<file path="config.mk">
export PLATFORM = ihp-sg13g2
export DESIGN_NAME = k054000_master
export DESIGN_NICKNAME = d
export VERILOG_FILES = /design/src/rtl/k054000_pkg.sv /design/src/rtl/k054000_bus_cycle.sv /design/src/rtl/k054000_master.sv
export SDC_FILE = /design/constraint.sdc
export NUM_CORES = 1
export LEC_CHECK = 0
export ABC_CLOCK_PERIOD_IN_PS = 4900
export BUFFER_PORTS_ARGS = -buffer_cell sg13g2_buf_2
export CELL_PAD_IN_SITES_DETAIL_PLACEMENT = 1
export CELL_PAD_IN_SITES_GLOBAL_PLACEMENT = 1
export CORE_MARGIN = 20
export CORE_UTILIZATION = 50
export DETAILED_ROUTE_END_ITERATION = 8
export GPL_TIMING_DRIVEN = 0
export PLACE_DENSITY = 0.89
export SLEW_MARGIN = 15
export SYNTH_ARGS = -nofsm -noshare
export SYNTH_HDL_FRONTEND = slang
export SYNTH_SLANG_ARGS = --single-unit
</file>
<file path="constraint.sdc">
create_clock -name clk -period 4.9 [get_ports clk]
set_clock_uncertainty 0.05 [all_clocks]
set_input_delay 0.49 -clock clk [delete_from_list [all_inputs] [get_ports clk]]
set_output_delay 0.49 -clock clk [all_outputs]
set_load 0.02 [all_outputs]
</file>
<file path="src/rtl/k054000_pkg.sv">
// Shared definitions for the 054000 bus master: register map, state encodings
// and the request-buffer byte selector.
package k054000_pkg;

    localparam int         NUM_REGS  = 18;
    localparam logic [4:0] READ_ADDR = 5'h18;

    // Chip addresses in issue order; index i of the request maps to ADDR_ROM[i].
    localparam logic [4:0] ADDR_ROM [NUM_REGS] = '{
        5'h01, 5'h02, 5'h03, 5'h04, 5'h06, 5'h0E, 5'h15, 5'h16, 5'h17,
        5'h09, 5'h0A, 5'h0B, 5'h0C, 5'h07, 5'h0F, 5'h11, 5'h12, 5'h13
    };

    typedef enum logic [1:0] {
        CTL_IDLE,
        CTL_SCAN,
        CTL_WRITE,
        CTL_READ
    } ctl_state_t;

    typedef enum logic [2:0] {
        BUS_IDLE,
        BUS_W_SETUP,
        BUS_W_STROBE,
        BUS_W_HOLD,
        BUS_R_ACC,
        BUS_R_SAMPLE
    } bus_state_t;

    typedef struct packed {
        logic [23:0] x_a;
        logic [23:0] x_b;
        logic [23:0] y_a;
        logic [23:0] y_b;
        logic [7:0]  x_c;
        logic [7:0]  x_d;
        logic [7:0]  x_e;
        logic [7:0]  y_c;
        logic [7:0]  y_d;
        logic [7:0]  y_e;
    } req_t;

    function automatic logic [7:0] req_byte(input req_t r, input logic [4:0] idx);
        case (idx)
            5'd0:    req_byte = r.x_a[23:16];
            5'd1:    req_byte = r.x_a[15:8];
            5'd2:    req_byte = r.x_a[7:0];
            5'd3:    req_byte = r.x_e;
            5'd4:    req_byte = r.x_d;
            5'd5:    req_byte = r.x_c;
            5'd6:    req_byte = r.x_b[23:16];
            5'd7:    req_byte = r.x_b[15:8];
            5'd8:    req_byte = r.x_b[7:0];
            5'd9:    req_byte = r.y_a[23:16];
            5'd10:   req_byte = r.y_a[15:8];
            5'd11:   req_byte = r.y_a[7:0];
            5'd12:   req_byte = r.y_e;
            5'd13:   req_byte = r.y_d;
            5'd14:   req_byte = r.y_c;
            5'd15:   req_byte = r.y_b[23:16];
            5'd16:   req_byte = r.y_b[15:8];
            5'd17:   req_byte = r.y_b[7:0];
            default: req_byte = 8'h00;
        endcase
    endfunction

endpackage

</file>
<file path="src/rtl/k054000_bus_cycle.sv">
// Single 054000 bus cycle engine: one write (setup/strobe/hold) or one read
// (access then sample of D0). Owns all chip-pin timing.
module k054000_bus_cycle
    import k054000_pkg::*;
#(
    parameter int STROBE_CYCLES = 2,
    parameter int READ_CYCLES   = 2
) (
    input  logic       clk,
    input  logic       reset,
    input  logic       go,
    input  logic       rw,
    input  logic [4:0] addr,
    input  logic [7:0] data,
    input  logic       d0_in,
    output logic       busy,
    output logic       done,
    output logic       sampled,
    output logic [4:0] a,
    output logic [7:0] d_out,
    output logic       d_oe,
    output logic       cs,
    output logic       nwr
);

    bus_state_t phase_reg;
    logic [7:0] cnt_reg;
    logic       accept;

    // A new cycle may chain straight out of a write hold so the final read
    // follows the last write without an idle clock.
    assign accept = go && (phase_reg == BUS_IDLE || phase_reg == BUS_W_HOLD);
    assign busy   = (phase_reg != BUS_IDLE);
    assign done   = (phase_reg == BUS_W_HOLD) || (phase_reg == BUS_R_ACC && cnt_reg == 8'd0);

    always_ff @(posedge clk or posedge reset) begin
        if (reset) begin
            phase_reg <= BUS_IDLE;
            cnt_reg   <= 8'd0;
            a         <= 5'd0;
            d_out     <= 8'h00;
            d_oe      <= 1'b0;
            cs        <= 1'b0;
            nwr       <= 1'b1;
            sampled   <= 1'b0;
        end else begin
            case (phase_reg)
                BUS_W_SETUP: begin
                    nwr       <= 1'b0;
                    cnt_reg   <= 8'(STROBE_CYCLES - 1);
                    phase_reg <= BUS_W_STROBE;
                end
                BUS_W_STROBE: begin
                    if (cnt_reg == 8'd0) begin
                        nwr       <= 1'b1;
                        phase_reg <= BUS_W_HOLD;
                    end else begin
                        cnt_reg <= cnt_reg - 8'd1;
                    end
                end
                BUS_W_HOLD: begin
                    cs        <= 1'b0;
                    d_oe      <= 1'b0;
                    phase_reg <= BUS_IDLE;
                end
                BUS_R_ACC: begin
                    if (cnt_reg == 8'd0) begin
                        sampled   <= d0_in;
                        cs        <= 1'b0;
                        phase_reg <= BUS_R_SAMPLE;
                    end else begin
                        cnt_reg <= cnt_reg - 8'd1;
                    end
                end
                default: phase_reg <= BUS_IDLE;
            endcase

            if (accept) begin
                a   <= addr;
                cs  <= 1'b1;
                nwr <= 1'b1;
                if (rw) begin
                    d_oe      <= 1'b0;
                    cnt_reg   <= 8'(READ_CYCLES - 1);
                    phase_reg <= BUS_R_ACC;
                end else begin
                    d_out     <= data;
                    d_oe      <= 1'b1;
                    phase_reg <= BUS_W_SETUP;
                end
            end
        end
    end

endmodule

</file>
<file path="src/rtl/k054000_master.sv">
// Request sequencer for the 054000: latches a request, writes only the
// register bytes that differ from the shadow copy, then reads the hit bit.
module k054000_master
    import k054000_pkg::*;
#(
    parameter int STROBE_CYCLES = 2,
    parameter int READ_CYCLES   = 2
) (
    input  logic        clk,
    input  logic        reset,
    input  logic        start,
    input  logic        full,
    input  logic [23:0] x_a,
    input  logic [23:0] y_a,
    input  logic [23:0] x_b,
    input  logic [23:0] y_b,
    input  logic [7:0]  x_c,
    input  logic [7:0]  x_d,
    input  logic [7:0]  x_e,
    input  logic [7:0]  y_c,
    input  logic [7:0]  y_d,
    input  logic [7:0]  y_e,
    output logic        busy,
    output logic        done,
    output logic        hit,
    output logic [4:0]  a,
    output logic [7:0]  d_out,
    output logic        d_oe,
    input  logic        d0_in,
    output logic        cs,
    output logic        nwr
);

    ctl_state_t state_reg;
    req_t       req_reg;
    logic       full_reg;
    logic [4:0] idx_reg;
    logic       shadow_valid_reg;
    logic [7:0] shadow_mem [NUM_REGS];

    logic [7:0] cur_byte;
    logic       last_idx;
    logic       need_write;
    logic       scan_ok;
    logic       go;
    logic       go_rd;
    logic [4:0] go_addr;
    logic       bus_busy;
    logic       bus_done;

    assign cur_byte   = req_byte(req_reg, idx_reg);
    assign last_idx   = (idx_reg == 5'(NUM_REGS - 1));
    assign need_write = full_reg || !shadow_valid_reg || (cur_byte != shadow_mem[idx_reg]);
    assign scan_ok    = (state_reg == CTL_SCAN) && !bus_busy;

    always_comb begin
        go      = 1'b0;
        go_rd   = 1'b0;
        go_addr = ADDR_ROM[idx_reg];
        if (scan_ok && need_write) begin
            go = 1'b1;
        end else if ((scan_ok || (state_reg == CTL_WRITE && bus_done)) && last_idx) begin
            go      = 1'b1;
            go_rd   = 1'b1;
            go_addr = READ_ADDR;
        end
    end

    always_ff @(posedge clk or posedge reset) begin
        if (reset) begin
            state_reg        <= CTL_IDLE;
            req_reg          <= '0;
            full_reg         <= 1'b0;
            idx_reg          <= 5'd0;
            shadow_valid_reg <= 1'b0;
            busy             <= 1'b0;
            done             <= 1'b0;
        end else begin
            done <= 1'b0;
            case (state_reg)
                CTL_IDLE: begin
                    if (start) begin
                        req_reg   <= '{x_a: x_a, x_b: x_b, y_a: y_a, y_b: y_b,
                                       x_c: x_c, x_d: x_d, x_e: x_e,
                                       y_c: y_c, y_d: y_d, y_e: y_e};
                        full_reg  <= full;
                        idx_reg   <= 5'd0;
                        busy      <= 1'b1;
                        state_reg <= CTL_SCAN;
                    end
                end
                CTL_SCAN: begin
                    if (scan_ok) begin
                        if (need_write)    state_reg <= CTL_WRITE;
                        else if (last_idx) state_reg <= CTL_READ;
                        else               idx_reg   <= idx_reg + 5'd1;
                    end
                end
                CTL_WRITE: begin
                    if (bus_done) begin
                        if (last_idx) begin
                            state_reg <= CTL_READ;
                        end else begin
                            idx_reg   <= idx_reg + 5'd1;
                            state_reg <= CTL_SCAN;
                        end
                    end
                end
                CTL_READ: begin
                    if (bus_done) begin
                        busy             <= 1'b0;
                        done             <= 1'b1;
                        shadow_valid_reg <= 1'b1;
                        state_reg        <= CTL_IDLE;
                    end
                end
                default: state_reg <= CTL_IDLE;
            endcase
        end
    end

    // Shadow contents are meaningless until shadow_valid_reg is set, so no reset.
    always_ff @(posedge clk) begin
        if (state_reg == CTL_WRITE && bus_done) begin
            shadow_mem[idx_reg] <= cur_byte;
        end
    end

    k054000_bus_cycle #(
        .STROBE_CYCLES(STROBE_CYCLES),
        .READ_CYCLES  (READ_CYCLES)
    ) u_bus (
        .clk    (clk),
        .reset  (reset),
        .go     (go),
        .rw     (go_rd),
        .addr   (go_addr),
        .data   (cur_byte),
        .d0_in  (d0_in),
        .busy   (bus_busy),
        .done   (bus_done),
        .sampled(hit),
        .a      (a),
        .d_out  (d_out),
        .d_oe   (d_oe),
        .cs     (cs),
        .nwr    (nwr)
    );

endmodule

</file>
# Yosys cells after proc, flatten, opt, wreduce, memory -nomap -nowiden
# Memories as Yosys holds them, arrays and structs flattened.
# Index checks and enable logic that the tools add are counted.
word_totals:
  output_inout_bits: 19
  n_memories: 2
  romBits: 160
  elab_cells: 145
  in_bits: 149
  ramBits: 144
  reg_bits: 183
op_classes:
  n_eq_ne: 33
  bitwise: 2
  reduce_logical: 34
  order_cmp: 1
  muxes: 47
  n_addsub: 2
memory_table:
  columns: ["memory", "words", "word_bits", "rd", "rd_ports_with_merged_regs", "wr", "line", "text"]
  rows:
  - ["(no name shown)", 32, 5, 1, 0, 0, "k054000_master.sv:59", "go_addr = ADDR_ROM[idx_reg];"]
  - ["shadow_mem", 18, 8, 1, 0, 1, "k054000_master.sv:39", "logic [7:0] shadow_mem [NUM_REGS];"]
ops:
  columns: ["operator", "n"]
  rows:
  - ["$pmux W8 S18", 1]
  - ["$mux W5", 9]
  - ["$eq A5 B4 Y1 const B", 8]
  - ["$mux W8", 3]
  - ["$eq A5 B3 Y1 const B", 4]
  - ["$mux W1", 16]
  - ["$pmux W8 S2", 1]
  - ["$pmux W5 S3", 1]
  - ["$mux W2", 7]
  - ["$reduce_and A2 Y1", 7]
  - ["$mux W3", 4]
  - ["$reduce_bool A3 Y1", 4]
  - ["$eq A5 B2 Y1 const B", 2]
  - ["$eq A5 B5 Y1 const B", 2]
  - ["$ne A2 B2 Y1 const B", 5]
  - ["$reduce_and A5 Y1", 2]
  - ["$pmux W3 S3", 1]
  - ["$logic_not A8 Y1", 1]
  - ["$ne A8 B8 Y1", 1]
  - ["$pmux W2 S4", 1]
  - ["$sub A8 B1 Y8 const B", 1]
  - ["$eq A3 B2 Y1 const B", 2]
  - ["$ge A6 B6 Y1 const B", 1]
  - ["$logic_and A1 B1 Y1", 6]
  - ["other kinds (20)", 29]

# Depth between registers and ports, before layout
# Gate-level depths: netlist (run 1).
depth:
  ltp_word: 11
  depth_mapped: 16
  depth_no_buf: 10

# Hierarchy
# A second synthesis (run 1) with hierarchy kept.
hier_totals:
  cells_unflattened: 1345
  hier_area_um2: 28191.6
by_module_without_submodules:
  columns: ["module", "n_inst", "area_per_inst_um2", "cells_per_inst", "seq_area_each_um2"]
  rows:
  - ["k054000_master", 1, 25660.6, 1209, 14647.7]
  - ["k054000_bus_cycle", 1, 2531.0, 136, 1371.7]

# Worst setup path before layout (run 1)
# Ideal clock, no wire load.
synth_timing:
  path_kind: "register -> register"
  from: "register idx_reg[0]"
  to: "register u_bus.a[4]"
  arrival_ns: 1.945
  stages_incl_launch_ff: 15
  path_slack_ns: 2.788
  n_path_buf: 6
  synth_period_minus_slack_ns: 2.112
  path_cell_list: "dfrbpq_1 buf_8 buf_8 buf_4 buf_4 mux2_1 a221oi_1 xor2_1 nand4_1 nor4_2 a21oi_2 buf_4 a21o_1 buf_4 mux2_1"
synth_between:
  elab_chain_len: 7
  elab_cells_between_ends: 33
  classes_between: "eq/ne (18); mux (7); bitwise (1); reduce/logical (5); memory (2)"
synth_lines:
  columns: ["element", "line", "text"]
  rows:
  - ["start: declaration", "k054000_master.sv:37", "logic [4:0] idx_reg;"]
  - ["start signal: assignment", "k054000_master.sv:96", "else idx_reg <= idx_reg + 5'd1;"]
  - ["start signal: assignment", "k054000_master.sv:104", "idx_reg <= idx_reg + 5'd1;"]
  - ["$eq A5 B5 Y1 (tied with other cells)", "k054000_pkg.sv:44, k054000_master.sv:52", null]
  - ["$pmux W8 S18", "k054000_pkg.sv:44", "case (idx)"]
  - ["$ne A8 B8 Y1", "k054000_master.sv:53", "assign need_write = full_reg || !shadow_valid_reg || (cur_byte != shadow_mem[idx_reg]);"]
  - ["$logic_or A1 B1 Y1", "k054000_master.sv:53", null]
  - ["$logic_and A1 B1 Y1", "k054000_master.sv:60", "if (scan_ok && need_write) begin"]
  - ["$mux W1", "k054000_master.sv:60", null]
  - ["$logic_and A1 B1 Y1", "k054000_bus_cycle.sv:32", "assign accept = go && (phase_reg == BUS_IDLE || phase_reg == BUS_W_HOLD);"]
  - ["end signal: assignment", "k054000_bus_cycle.sv:79", "a <= addr;"]
  - ["end: declaration", "k054000_bus_cycle.sv:19", "output logic [4:0] a,"]
# Several ways; a longest one is shown, not always the timed one. The select of a mux whose other input is x is not followed.
# A chain may end at the register's enable or synchronous reset.

# Final worst setup path (run 1)
layout_timing:
  from: "register idx_reg[0]"
  to: "register u_bus.d_out[0]"
layout_between:
  elab_chain_len: 8
  elab_cells_between_ends: 30
  classes_between: "eq/ne (18); mux (4); bitwise (1); reduce/logical (6); memory (1)"
layout_lines:
  columns: ["element", "line", "text"]
  rows:
  - ["$eq A5 B5 Y1 (tied with other cells)", "k054000_pkg.sv:44, k054000_master.sv:52", null]
  - ["$pmux W8 S18", "k054000_pkg.sv:44", null]
  - ["$ne A8 B8 Y1", "k054000_master.sv:53", null]
  - ["$logic_or A1 B1 Y1", "k054000_master.sv:53", null]
  - ["$logic_and A1 B1 Y1", "k054000_master.sv:60", null]
  - ["$mux W1", "k054000_master.sv:60", null]
  - ["$logic_and A1 B1 Y1 or $not A1 Y1 (tied branches)", null, null]
  - ["$reduce_and A2 Y1 (no line)", null, null]
  - ["end signal: assignment", "k054000_bus_cycle.sv:87", "d_out <= data;"]
  - ["end: declaration", "k054000_bus_cycle.sv:20", "output logic [7:0] d_out,"]
# Several ways; a longest one is shown, not always the timed one.

==> out/results.ini, run 1 <==
[worst_setup_path]
critPathLaunchType=flip-flop
cp_cell_sequence=buf_8 -> buf_8 -> buf_1 -> buf_4 -> buf_1 -> buf_4 -> buf_1 -> buf_4 -> buf_1 -> nand2b_1 -> o21ai_1 -> a22oi_1 -> o21ai_1 -> xnor2_1 -> nor4_2 -> a21oi_2 -> buf_4 -> buf_1 -> buf_2 -> buf_1 -> mux2_1
cp.arrival_ns=4.79
path_max_fanout=8
critPathKind=reg2reg
cp.buffers_inverters=13
critPathRequiredTime_ns=5.05
max_stage_delay_ns=0.44
crit_top_cell=buf_1
cpLargestDelayFamily=buffers and inverters
slowest_stage=buf_1
worstSetupEndpointType=flip-flop

[clock_tree]
cts-root-buf=buf_8
clk_path_buf_depth=3
cts_resized=0
clk_latency_ns=0.33
hold_buffers=0
clk_pin_slew_ns=0.03
cts.sinks=327
cts_setup_buffers=0
cts_tree=done
cts_made_buffers=50
htreeDepth=3

[sta]
fmax_mhz=215
worst_pin_slew_ns=0.685
setup_violations=0
drv_fanout=0
fin_tns_setup_ns=0
rsz0062_at_grt=false
setup_slack_ns=0.256
period_share_pct=94.8
period_minus_slack_ns=4.64
slew-limit-headroom_pct=72.7
maxSlewViolCount=0
final_hold_viol_count=0

[final_layout]
drive_gt1_share_pct=17.2
area_growth_pct=20.3
multi_input_area_um2=11300
nets=1918
nFillCells=3245
ff_latch_area_um2=16000
final_cells=1775
diodes=0

[detailed_routing]
viasPerCell=7.30
finalWirelength_um=86100
ant_nets=0
vias=13000
wl_per_cell_um=48.5
drc_errors=0
drt_iter0_markers=1014
dr.pass1.iters=5

[synthesis]
avgSynthCellArea_um2=22.4
ys_seq_area_share_pct=55.7
yosysUniqueCellTypes=41
synthCells=1285
ys.warnings.count=1
synth_seq_cells=327
synth_flop_cell=dfrbpq_1
syn_area_um2=28700

[floorplanning]
taps=0
coreArea_um2=56100
die_w_um=280
die_h_um=280
rows=62
floorplan.initialDensity_pct=51.2
pin_count=168
dieArea_um2=78300

[place]
dp_hpwl_um=62700
dp.cells=1717
pre_cts_ws_ns=0.422
io_buffers=167
gp_congestion=0.492

[pwr]
leakagePower_nw=1410
peakVddDrop_mv=4.93
power.total_mw=6.09
p_per_area_nw_per_um2=176

[grt]
grt_use_total_pct=14.2
first_global_vias=13200
grt_max_degree=9
overflow=0
antenna_found_initial=0
grt_first_pass_wirelength_um=121000

[min_path]
hold_class=reg2reg

[status]
status=finished clean

[run]
drv_cap=0

==> layer usage <==
layer   vias to the layer above  GRT usage, %  routed length [µm]
Metal3                      609          22.0               37400
Metal2                     6562          34.8               43200
Metal4                       20          1.21                5180
Metal5                        -        0.0841                 266
Metal1                     5770             -                   -
==> path summary, 6_finish.rpt <==
kind	cells after the start	to	slack, ns	startpoint
max in group asynchronous	7	req_reg[129]	3.07	reset
hold / removal	2	shadow_mem[10][5]	0.24	shadow_mem[10][5]
min in group asynchronous	4	req_reg[95]	0.73	reset
setup reg to reg	21	u_bus.d_out[0]	0.26	idx_reg[0]
setup / recovery	21	u_bus.d_out[0]	0.26	idx_reg[0]
hold reg to reg	2	shadow_mem[10][5]	0.24	shadow_mem[10][5]
==> where the power goes <==
| group | switching [mW] | internal (mW) |
|---|---|---|
| clock | 0.846 | 1.55 |
| combinational | 0.0572 | 0.0340 |
| sequential | 0.000111 | 3.60 |
==> cell usage after synthesis (all sizes together), types with 11 or more instances <==
cell type / instances / area, µm²
a21oi: 44 / 415
a221oi: 17 / 247
a22oi: 60 / 651
and2: 30 / 272
and4: 11 / 160
buf: 121 / 1270
dfrbpq: 327 / 16000
inv: 20 / 112
mux2: 317 / 5750
mux4: 21 / 800
nand2: 43 / 316
nand2b: 21 / 196
nand3: 21 / 191
nand4: 26 / 283
nor2: 54 / 406
nor2b: 23 / 227
nor3: 15 / 158
o21ai: 56 / 508
==> cells by family (layout without fill, tap and decap cells) <==
| logic type | count (synthesis) | after routing | share of synthesized area [%] |
|---|---|---|---|
| flops | 327 | 327 | 55.7 |
| simple gates | 282 | 282 | 9.42 |
| compound gates | 187 | 187 | 6.78 |
| xor+xnor | 9 | 9 | 0.454 |
| mux | 338 | 338 | 22.8 |
| buf+inv | 141 | 488 | 4.81 |
| other cells | 1 | 144 | 0.0252 |
==> cells in the final DEF (no fill, tap or decap), types with 2 or more instances in the layout <==
cell type,instances
nand4_1,26
buf_8,19
a21o_1,10
nor2_1,50
or4_1,2
tiehi,144
a21oi_1,41
nand3b_1,5
nor2b_1,18
and2_1,30
a21oi_2,3
buf_4,13
nor3_1,12
nor3_2,3
nand2_1,42
nand3_1,21
nor4_1,4
inv_2,2
nand2b_1,20
buf_1,186
or2_1,8
buf_2,199
mux4_1,21
nor2_2,4
a22oi_1,60
mux2_1,317
and4_1,11
xor2_1,4
nor2b_2,5
buf_16,50
o21ai_1,56
dfrbpq_1,327
inv_1,19
or3_1,6
and3_1,7
xnor2_1,5
nor4_2,5
a221oi_1,17
==> worst reg2reg max path, delay by kind of cell (launching register included) <==
family | cells | stage delay [ns]
buffers and inverters | 13 | 2.98
AO/OA/AOI/OAI | 4 | 0.41
multiplexers | 1 | 0.19
XOR/XNOR | 1 | 0.18
AND/OR/NAND/NOR | 2 | 0.51
flip-flops | 1 | 0.19
==> metrics by stage <==
stage | hold WS, ns | util [%] | instance area (µm²)
finish | 0.243 | 61.6 | 34600
global route | 0.249 | 61.6 | 34600
CTS | 0.243 | 61.6 | 34600
detailed placement | 0.226 | 57.3 | 32200
global placement | 0.222 | 55.8 | 31300
floorplan | 0.211 | - | 29800
==> final cells by class <==
cell class / count / area share (%)
Clock buffer: 57 / 6.91
Buffer: 121 / 3.67
Multi-Input combinational cell: 816 / 32.8
Timing Repair Buffer: 289 / 6.94
Tie cell: 144 / 3.02
Inverter: 20 / 0.325
Sequential cell: 327 / 46.3
Clock inverter: 1 / 0.0157
Note: power is estimated with default switching activity, not from simulation.
==> run 2: changes to the inputs <==
--- a/config.mk
+++ b/config.mk
@@ -10,10 +10,11 @@
 export CELL_PAD_IN_SITES_DETAIL_PLACEMENT = 1
 export CELL_PAD_IN_SITES_GLOBAL_PLACEMENT = 1
 export CORE_MARGIN = 20
-export CORE_UTILIZATION = 50
+export CORE_UTILIZATION = 51
+export CTS_BUF_LIST = sg13g2_buf_2
 export DETAILED_ROUTE_END_ITERATION = 8
 export GPL_TIMING_DRIVEN = 0
-export PLACE_DENSITY = 0.89
+export PLACE_DENSITY = 0.9
 export SLEW_MARGIN = 15
 export SYNTH_ARGS = -nofsm -noshare
 export SYNTH_HDL_FRONTEND = slang
==> run 2 against run 1 <==
Compared with the run above: the run now ends with max-fanout violations unresolved; non-clock buffer count did not move; sequential share of layout area increased by 1.8 points; first-iteration DRC count increased by 4.8%; final area is 3.6% lower; power decreased by 21%; worst hold slack worse by 0.14 ns; setup slack better by 0.16 ns; wire length shrank 5.0%; highest routed layer unchanged; register-to-register slack gained 0.16 ns; via count fell by 0.41%.
==> out/results.ini, run 2 (synthesis gave the netlist of run 1 again) <==
[worst_setup_path]
slowest_stage=nand4_1
cpLargestDelayFamily=buffers and inverters
crit_top_cell=buf_1
critPathKind=reg2reg
max_stage_delay_ns=0.39
critPathLaunchType=flip-flop
cp_cell_sequence=buf_8 -> buf_8 -> buf_1 -> buf_8 -> buf_1 -> buf_8 -> buf_1 -> nor3_1 -> a22oi_1 -> and4_1 -> nand4_1 -> xnor2_1 -> nor4_2 -> a21oi_2 -> buf_4 -> buf_1 -> buf_2 -> buf_1 -> o21ai_1 -> o21ai_1
worstSetupEndpointType=flip-flop
path_max_fanout=8
cp.buffers_inverters=11
cp.arrival_ns=4.81
critPathRequiredTime_ns=5.23

[sta]
fin_tns_setup_ns=0
period_minus_slack_ns=4.48
setup_slack_ns=0.420
worst_pin_slew_ns=0.691
slew-limit-headroom_pct=72.5
final_hold_viol_count=0
drv_fanout=1
hold_ws_ns=0.100
rsz0062_at_grt=false
maxSlewViolCount=0
fmax_mhz=223
setup_violations=0
period_share_pct=91.4

[run]
drv_cap=0

[floorplanning]
die_h_um=277
floorplan.initialDensity_pct=51.7
rows=62
pin_count=168
dieArea_um2=77000
die_w_um=277
taps=0
coreArea_um2=55600

[clock_tree]
cts_tree=done
cts-root-buf=buf_2
clk_path_buf_depth=3
clk_latency_ns=0.53
cts.sinks=327
cts_setup_buffers=0
cts_made_buffers=93
htreeDepth=4
clk_pin_slew_ns=0.06

[pwr]
leakagePower_nw=1390
p_per_area_nw_per_um2=144
pwr-share-clk_pct=23.6
power.total_mw=4.79
netSwitchingPower_mw=0.770
p_int_mw=4.02
combPwrFrac_pct=1.9
swShare_pct=16.1
peakVddDrop_mv=1.70
pwr-share-seq_pct=74.5

[final_layout]
stdcell_area_um2=33300
nFillCells=3391
diodes=0
layout_common_cells=dfrbpq_1, mux2_1, buf_2
final_common_cell=dfrbpq_1
nets=1961
utilization_pct=60.0
drive_gt1_share_pct=18.9
area_growth_pct=15.9
final_cells=1859

[detailed_routing]
vias=12900
viasPerCell=6.94
dr.pass1.iters=5
ant_nets=0
drt_iter0_markers=1063
wl_per_cell_um=44.0
finalWirelength_um=81700
drc_errors=0

[grt]
grt_first_pass_wirelength_um=116000
grt_use_total_pct=13.8
overflow=0
antenna_found_initial=1
grt_max_degree=17
first_global_vias=13300

[status]
violations=max-fanout violations
status=finished, violations left

[place]
place_area_um2=32200
dp_hpwl_um=63400
gp_congestion=0.519
io_buffers=167
dp.cells=1717
pre_cts_ws_ns=0.280

[min_path]
hold_class=in2reg

run 2: changes by cell type in the layout (fill, tap and decap cells not counted):
cell    before  now
buf_2      199  297
buf_16      50    2
inv_1       19   59
buf_8       19   10
inv_2        2    6
buf_1      186  185
run 2: area by class of cell:
type                            instances  area (µm²)  share of cell area (%)
Buffer                                121        1270                    3.81
Timing Repair Buffer                  289        2400                    7.21
Sequential cell                       327       16000                    48.1
Tie cell                              144        1050                    3.14
Multi-Input combinational cell        816       11300                    34.0
Clock buffer                           97         880                    2.64
Inverter                               20         112                   0.338
Clock inverter                         45         252                   0.757
run 2: per-layer routing:
| metal | track usage, % | wire length (µm) | vias to the layer above |
|---|---|---|---|
| Metal1 | - | - | 5882 |
| Metal2 | 33.9 | 40300 | 6354 |
| Metal3 | 21.8 | 35900 | 633 |
| Metal4 | 0.909 | 5230 | 39 |
| Metal5 | 0 | 323 | - |
run 2: power by group through the flow:
stage	sequential (mW)	clock, mW	combinational (mW)
2_1_floorplan	3.65	0	0.0252
3_3_place_gp	3.66	0	0.0731
5_1_grt	3.56	1.23	0.0958
4_1_cts	3.57	1.10	0.0842
3_5_place_dp	3.63	0	0.0835
6_report	3.57	1.13	0.0890
run 2: path summary, 6_finish.rpt:
path                                   from                to  slack [ns]  cells past startpoint
min                                 x_a[22]      req_reg[142]        0.10                      2
max in group asynchronous             reset      req_reg[120]        3.13                      7
max                              idx_reg[0]        u_bus.a[1]        0.42                     20
min reg2reg                shadow_valid_reg  shadow_valid_reg        0.24                      1
min in group asynchronous             reset    u_bus.d_out[2]        0.57                      3
max reg2reg                      idx_reg[0]        u_bus.a[1]        0.42                     20
run 2: repair_timing:
item	4_1_cts	5_1_grt
resized for setup	0	1
endpoints found under the setup margin	0	2
hold buffers	0	0
==> run 3: changes to the inputs <==
--- a/config.mk
+++ b/config.mk
@@ -10,11 +10,11 @@
 export CELL_PAD_IN_SITES_DETAIL_PLACEMENT = 1
 export CELL_PAD_IN_SITES_GLOBAL_PLACEMENT = 1
 export CORE_MARGIN = 20
-export CORE_UTILIZATION = 51
+export CORE_UTILIZATION = 45
 export CTS_BUF_LIST = sg13g2_buf_2
 export DETAILED_ROUTE_END_ITERATION = 8
 export GPL_TIMING_DRIVEN = 0
-export PLACE_DENSITY = 0.9
+export PLACE_DENSITY = 0.81
 export SLEW_MARGIN = 15
 export SYNTH_ARGS = -nofsm -noshare
 export SYNTH_HDL_FRONTEND = slang
==> run 3 against run 2 <==
Compared with the run above: the flow still finishes with violations (max-fanout violations); setup slack lost 0.11 ns; sequential share of layout area shrank 0.46 points; sequential cell count is the same; maximum frequency shrank 2.4%; final cell count grew 1.1%; utilization shrank 6.6 points; first-iteration DRC count shrank 14%; clock-buffer cell count is the same; non-clock buffer count grew 18; combinational power grew 11%; wire length shrank 1.4%; sequential power is essentially flat; largest power group unchanged.
==> out/results.ini, run 3 (synthesis gave the netlist of run 1 again) <==
[place]
place_area_um2=32200
gp_congestion=0.484
dp.cells=1716
dp_hpwl_um=61200
io_buffers=167
pre_cts_ws_ns=0.313

[clock_tree]
clk_latency_ns=0.57
clk_path_buf_depth=3
htreeDepth=4
cts_made_buffers=93
cts_resized=0
cts-root-buf=buf_2
cts_tree=done
clk_pin_slew_ns=0.09
cts.sinks=327

[final_layout]
layout_common_cells=dfrbpq_1, mux2_1, buf_2
utilization_pct=53.4
nets=1979
stdcell_area_um2=33600
final_cells=1880
drive_gt1_share_pct=18.7
diodes=0
area_growth_pct=17.0
final_common_cell=dfrbpq_1

[detailed_routing]
route.metal4.wl_um=3060
dr.pass1.iters=4
vias=12500
drt_iter0_markers=917
viasPerCell=6.65
ant_nets=0
wl_metal2_um=41200
drc_errors=0
wl_per_cell_um=42.9
metal3_length_um=36100
finalWirelength_um=80600

[pwr]
netSwitchingPower_mw=0.797
leakagePower_nw=1840
pwr-share-seq_pct=73.9
peakVddDrop_mv=1.56
p_int_mw=4.03
swShare_pct=16.5
pwr-share-clk_pct=24.0
combPwrFrac_pct=2.1
p_per_area_nw_per_um2=144
power.total_mw=4.83

[min_path]
hold_end=req_reg[68]
min_path_cells=2
hold_class=in2reg
min_from=y_b[20]

[sta]
fin_tns_setup_ns=0
maxSlewViolCount=0
final_hold_viol_count=0
rsz0062_at_grt=false
worst_pin_slew_ns=0.695
period_share_pct=93.7
fmax_mhz=218
drv_fanout=1
setup_slack_ns=0.308
slew-limit-headroom_pct=72.3
setup_violations=0
period_minus_slack_ns=4.59
hold_ws_ns=0.0664

[worst_setup_path]
path_max_fanout=8
ff2ff_setup_slack_ns=0.31
reg2reg_depth=22
cp.arrival_ns=4.97
startpoint=idx_reg[0]
critPathLaunchType=flip-flop
critPathRequiredTime_ns=5.28
timing.rr.end=u_bus.a[1]
rr_startpoint=idx_reg[0]
critPathKind=reg2reg
worstSetupEndpointType=flip-flop

[floorplanning]
floorplan.initialDensity_pct=45.6
taps=0
pin_count=168
rows=66
dieArea_um2=85700
coreArea_um2=63000
die_w_um=293
die_h_um=293

[grt]
overflow=0
first_global_vias=12900
grt_use_total_pct=11.9
grt_max_degree=17
antenna_found_initial=0
grt_first_pass_wirelength_um=112000

[run]
drv_cap=0

[status]
status=finished, violations left
violations=max-fanout violations

run 3: cell types whose count changed in the layout (fill, tap and decap cells not counted):
cell / change
inv_1: +1
inv_2: +2
buf_2: -1
dlygate4sd3_1: +19
run 3: layout make-up:
type | instances | area, µm²
Clock inverter | 48 | 272
Timing Repair Buffer | 307 | 2700
Tie cell | 144 | 1050
Clock buffer | 97 | 880
Sequential cell | 327 | 16000
Buffer | 121 | 1270
Inverter | 20 | 112
Multi-Input combinational cell | 816 | 11300
Fill cell | 4006 | 29300
run 3: power by group through the flow:
stage / clock, mW / sequential [mW] / combinational [mW]
finish: 1.16 / 3.57 / 0.0990
floorplan: 0 / 3.65 / 0.0252
global placement: 0 / 3.66 / 0.0755
detailed placement: 0 / 3.63 / 0.0847
CTS: 1.12 / 3.57 / 0.0850
global route: 1.26 / 3.56 / 0.106
run 3: worst max-delay path: stages, from the launching register on:
cell and delay [ns]:
dfrbpq_1 0.20, buf_8 0.09, buf_8 0.08, buf_1 0.27, buf_4 0.21, buf_1 0.32
buf_4 0.23, buf_1 0.42, buf_4 0.27, buf_1 0.30, o21ai_1 0.13, a22oi_1 0.09
o21ai_1 0.07, a221oi_1 0.21, xor2_1 0.18, nor3_1 0.11, a21oi_2 0.07, buf_4 0.11
buf_1 0.26, buf_2 0.20, buf_1 0.33, o21ai_1 0.19, o21ai_1 0.07
run 3: worst max-delay path by stage:
| stage | endpoint | slack (ns) | depth (start not counted) |
|---|---|---|---|
| finish | u_bus.a[1] | 0.31 | 22 |
| global route | u_bus.a[1] | 0.002 | 22 |
| CTS | u_bus.a[1] | 0.32 | 22 |
| detailed placement | u_bus.a[1] | 0.31 | 22 |
| global placement | u_bus.d_out[0] | -0.31 | 2 |
| floorplan | busy | 1.05 | 1 |
run 3: timing repair:
item / in CTS / in global routing
endpoints found under the hold margin: 0 / 19
setup buffers: 0 / 0
hold buffers: 0 / 19
run 3: metal layers:
metal | share of wire (%) | track usage, %
Metal5 | 0.29 | 0.0603
Metal4 | 3.8 | 0.322
Metal3 | 45 | 19.4
Metal2 | 51 | 28.9
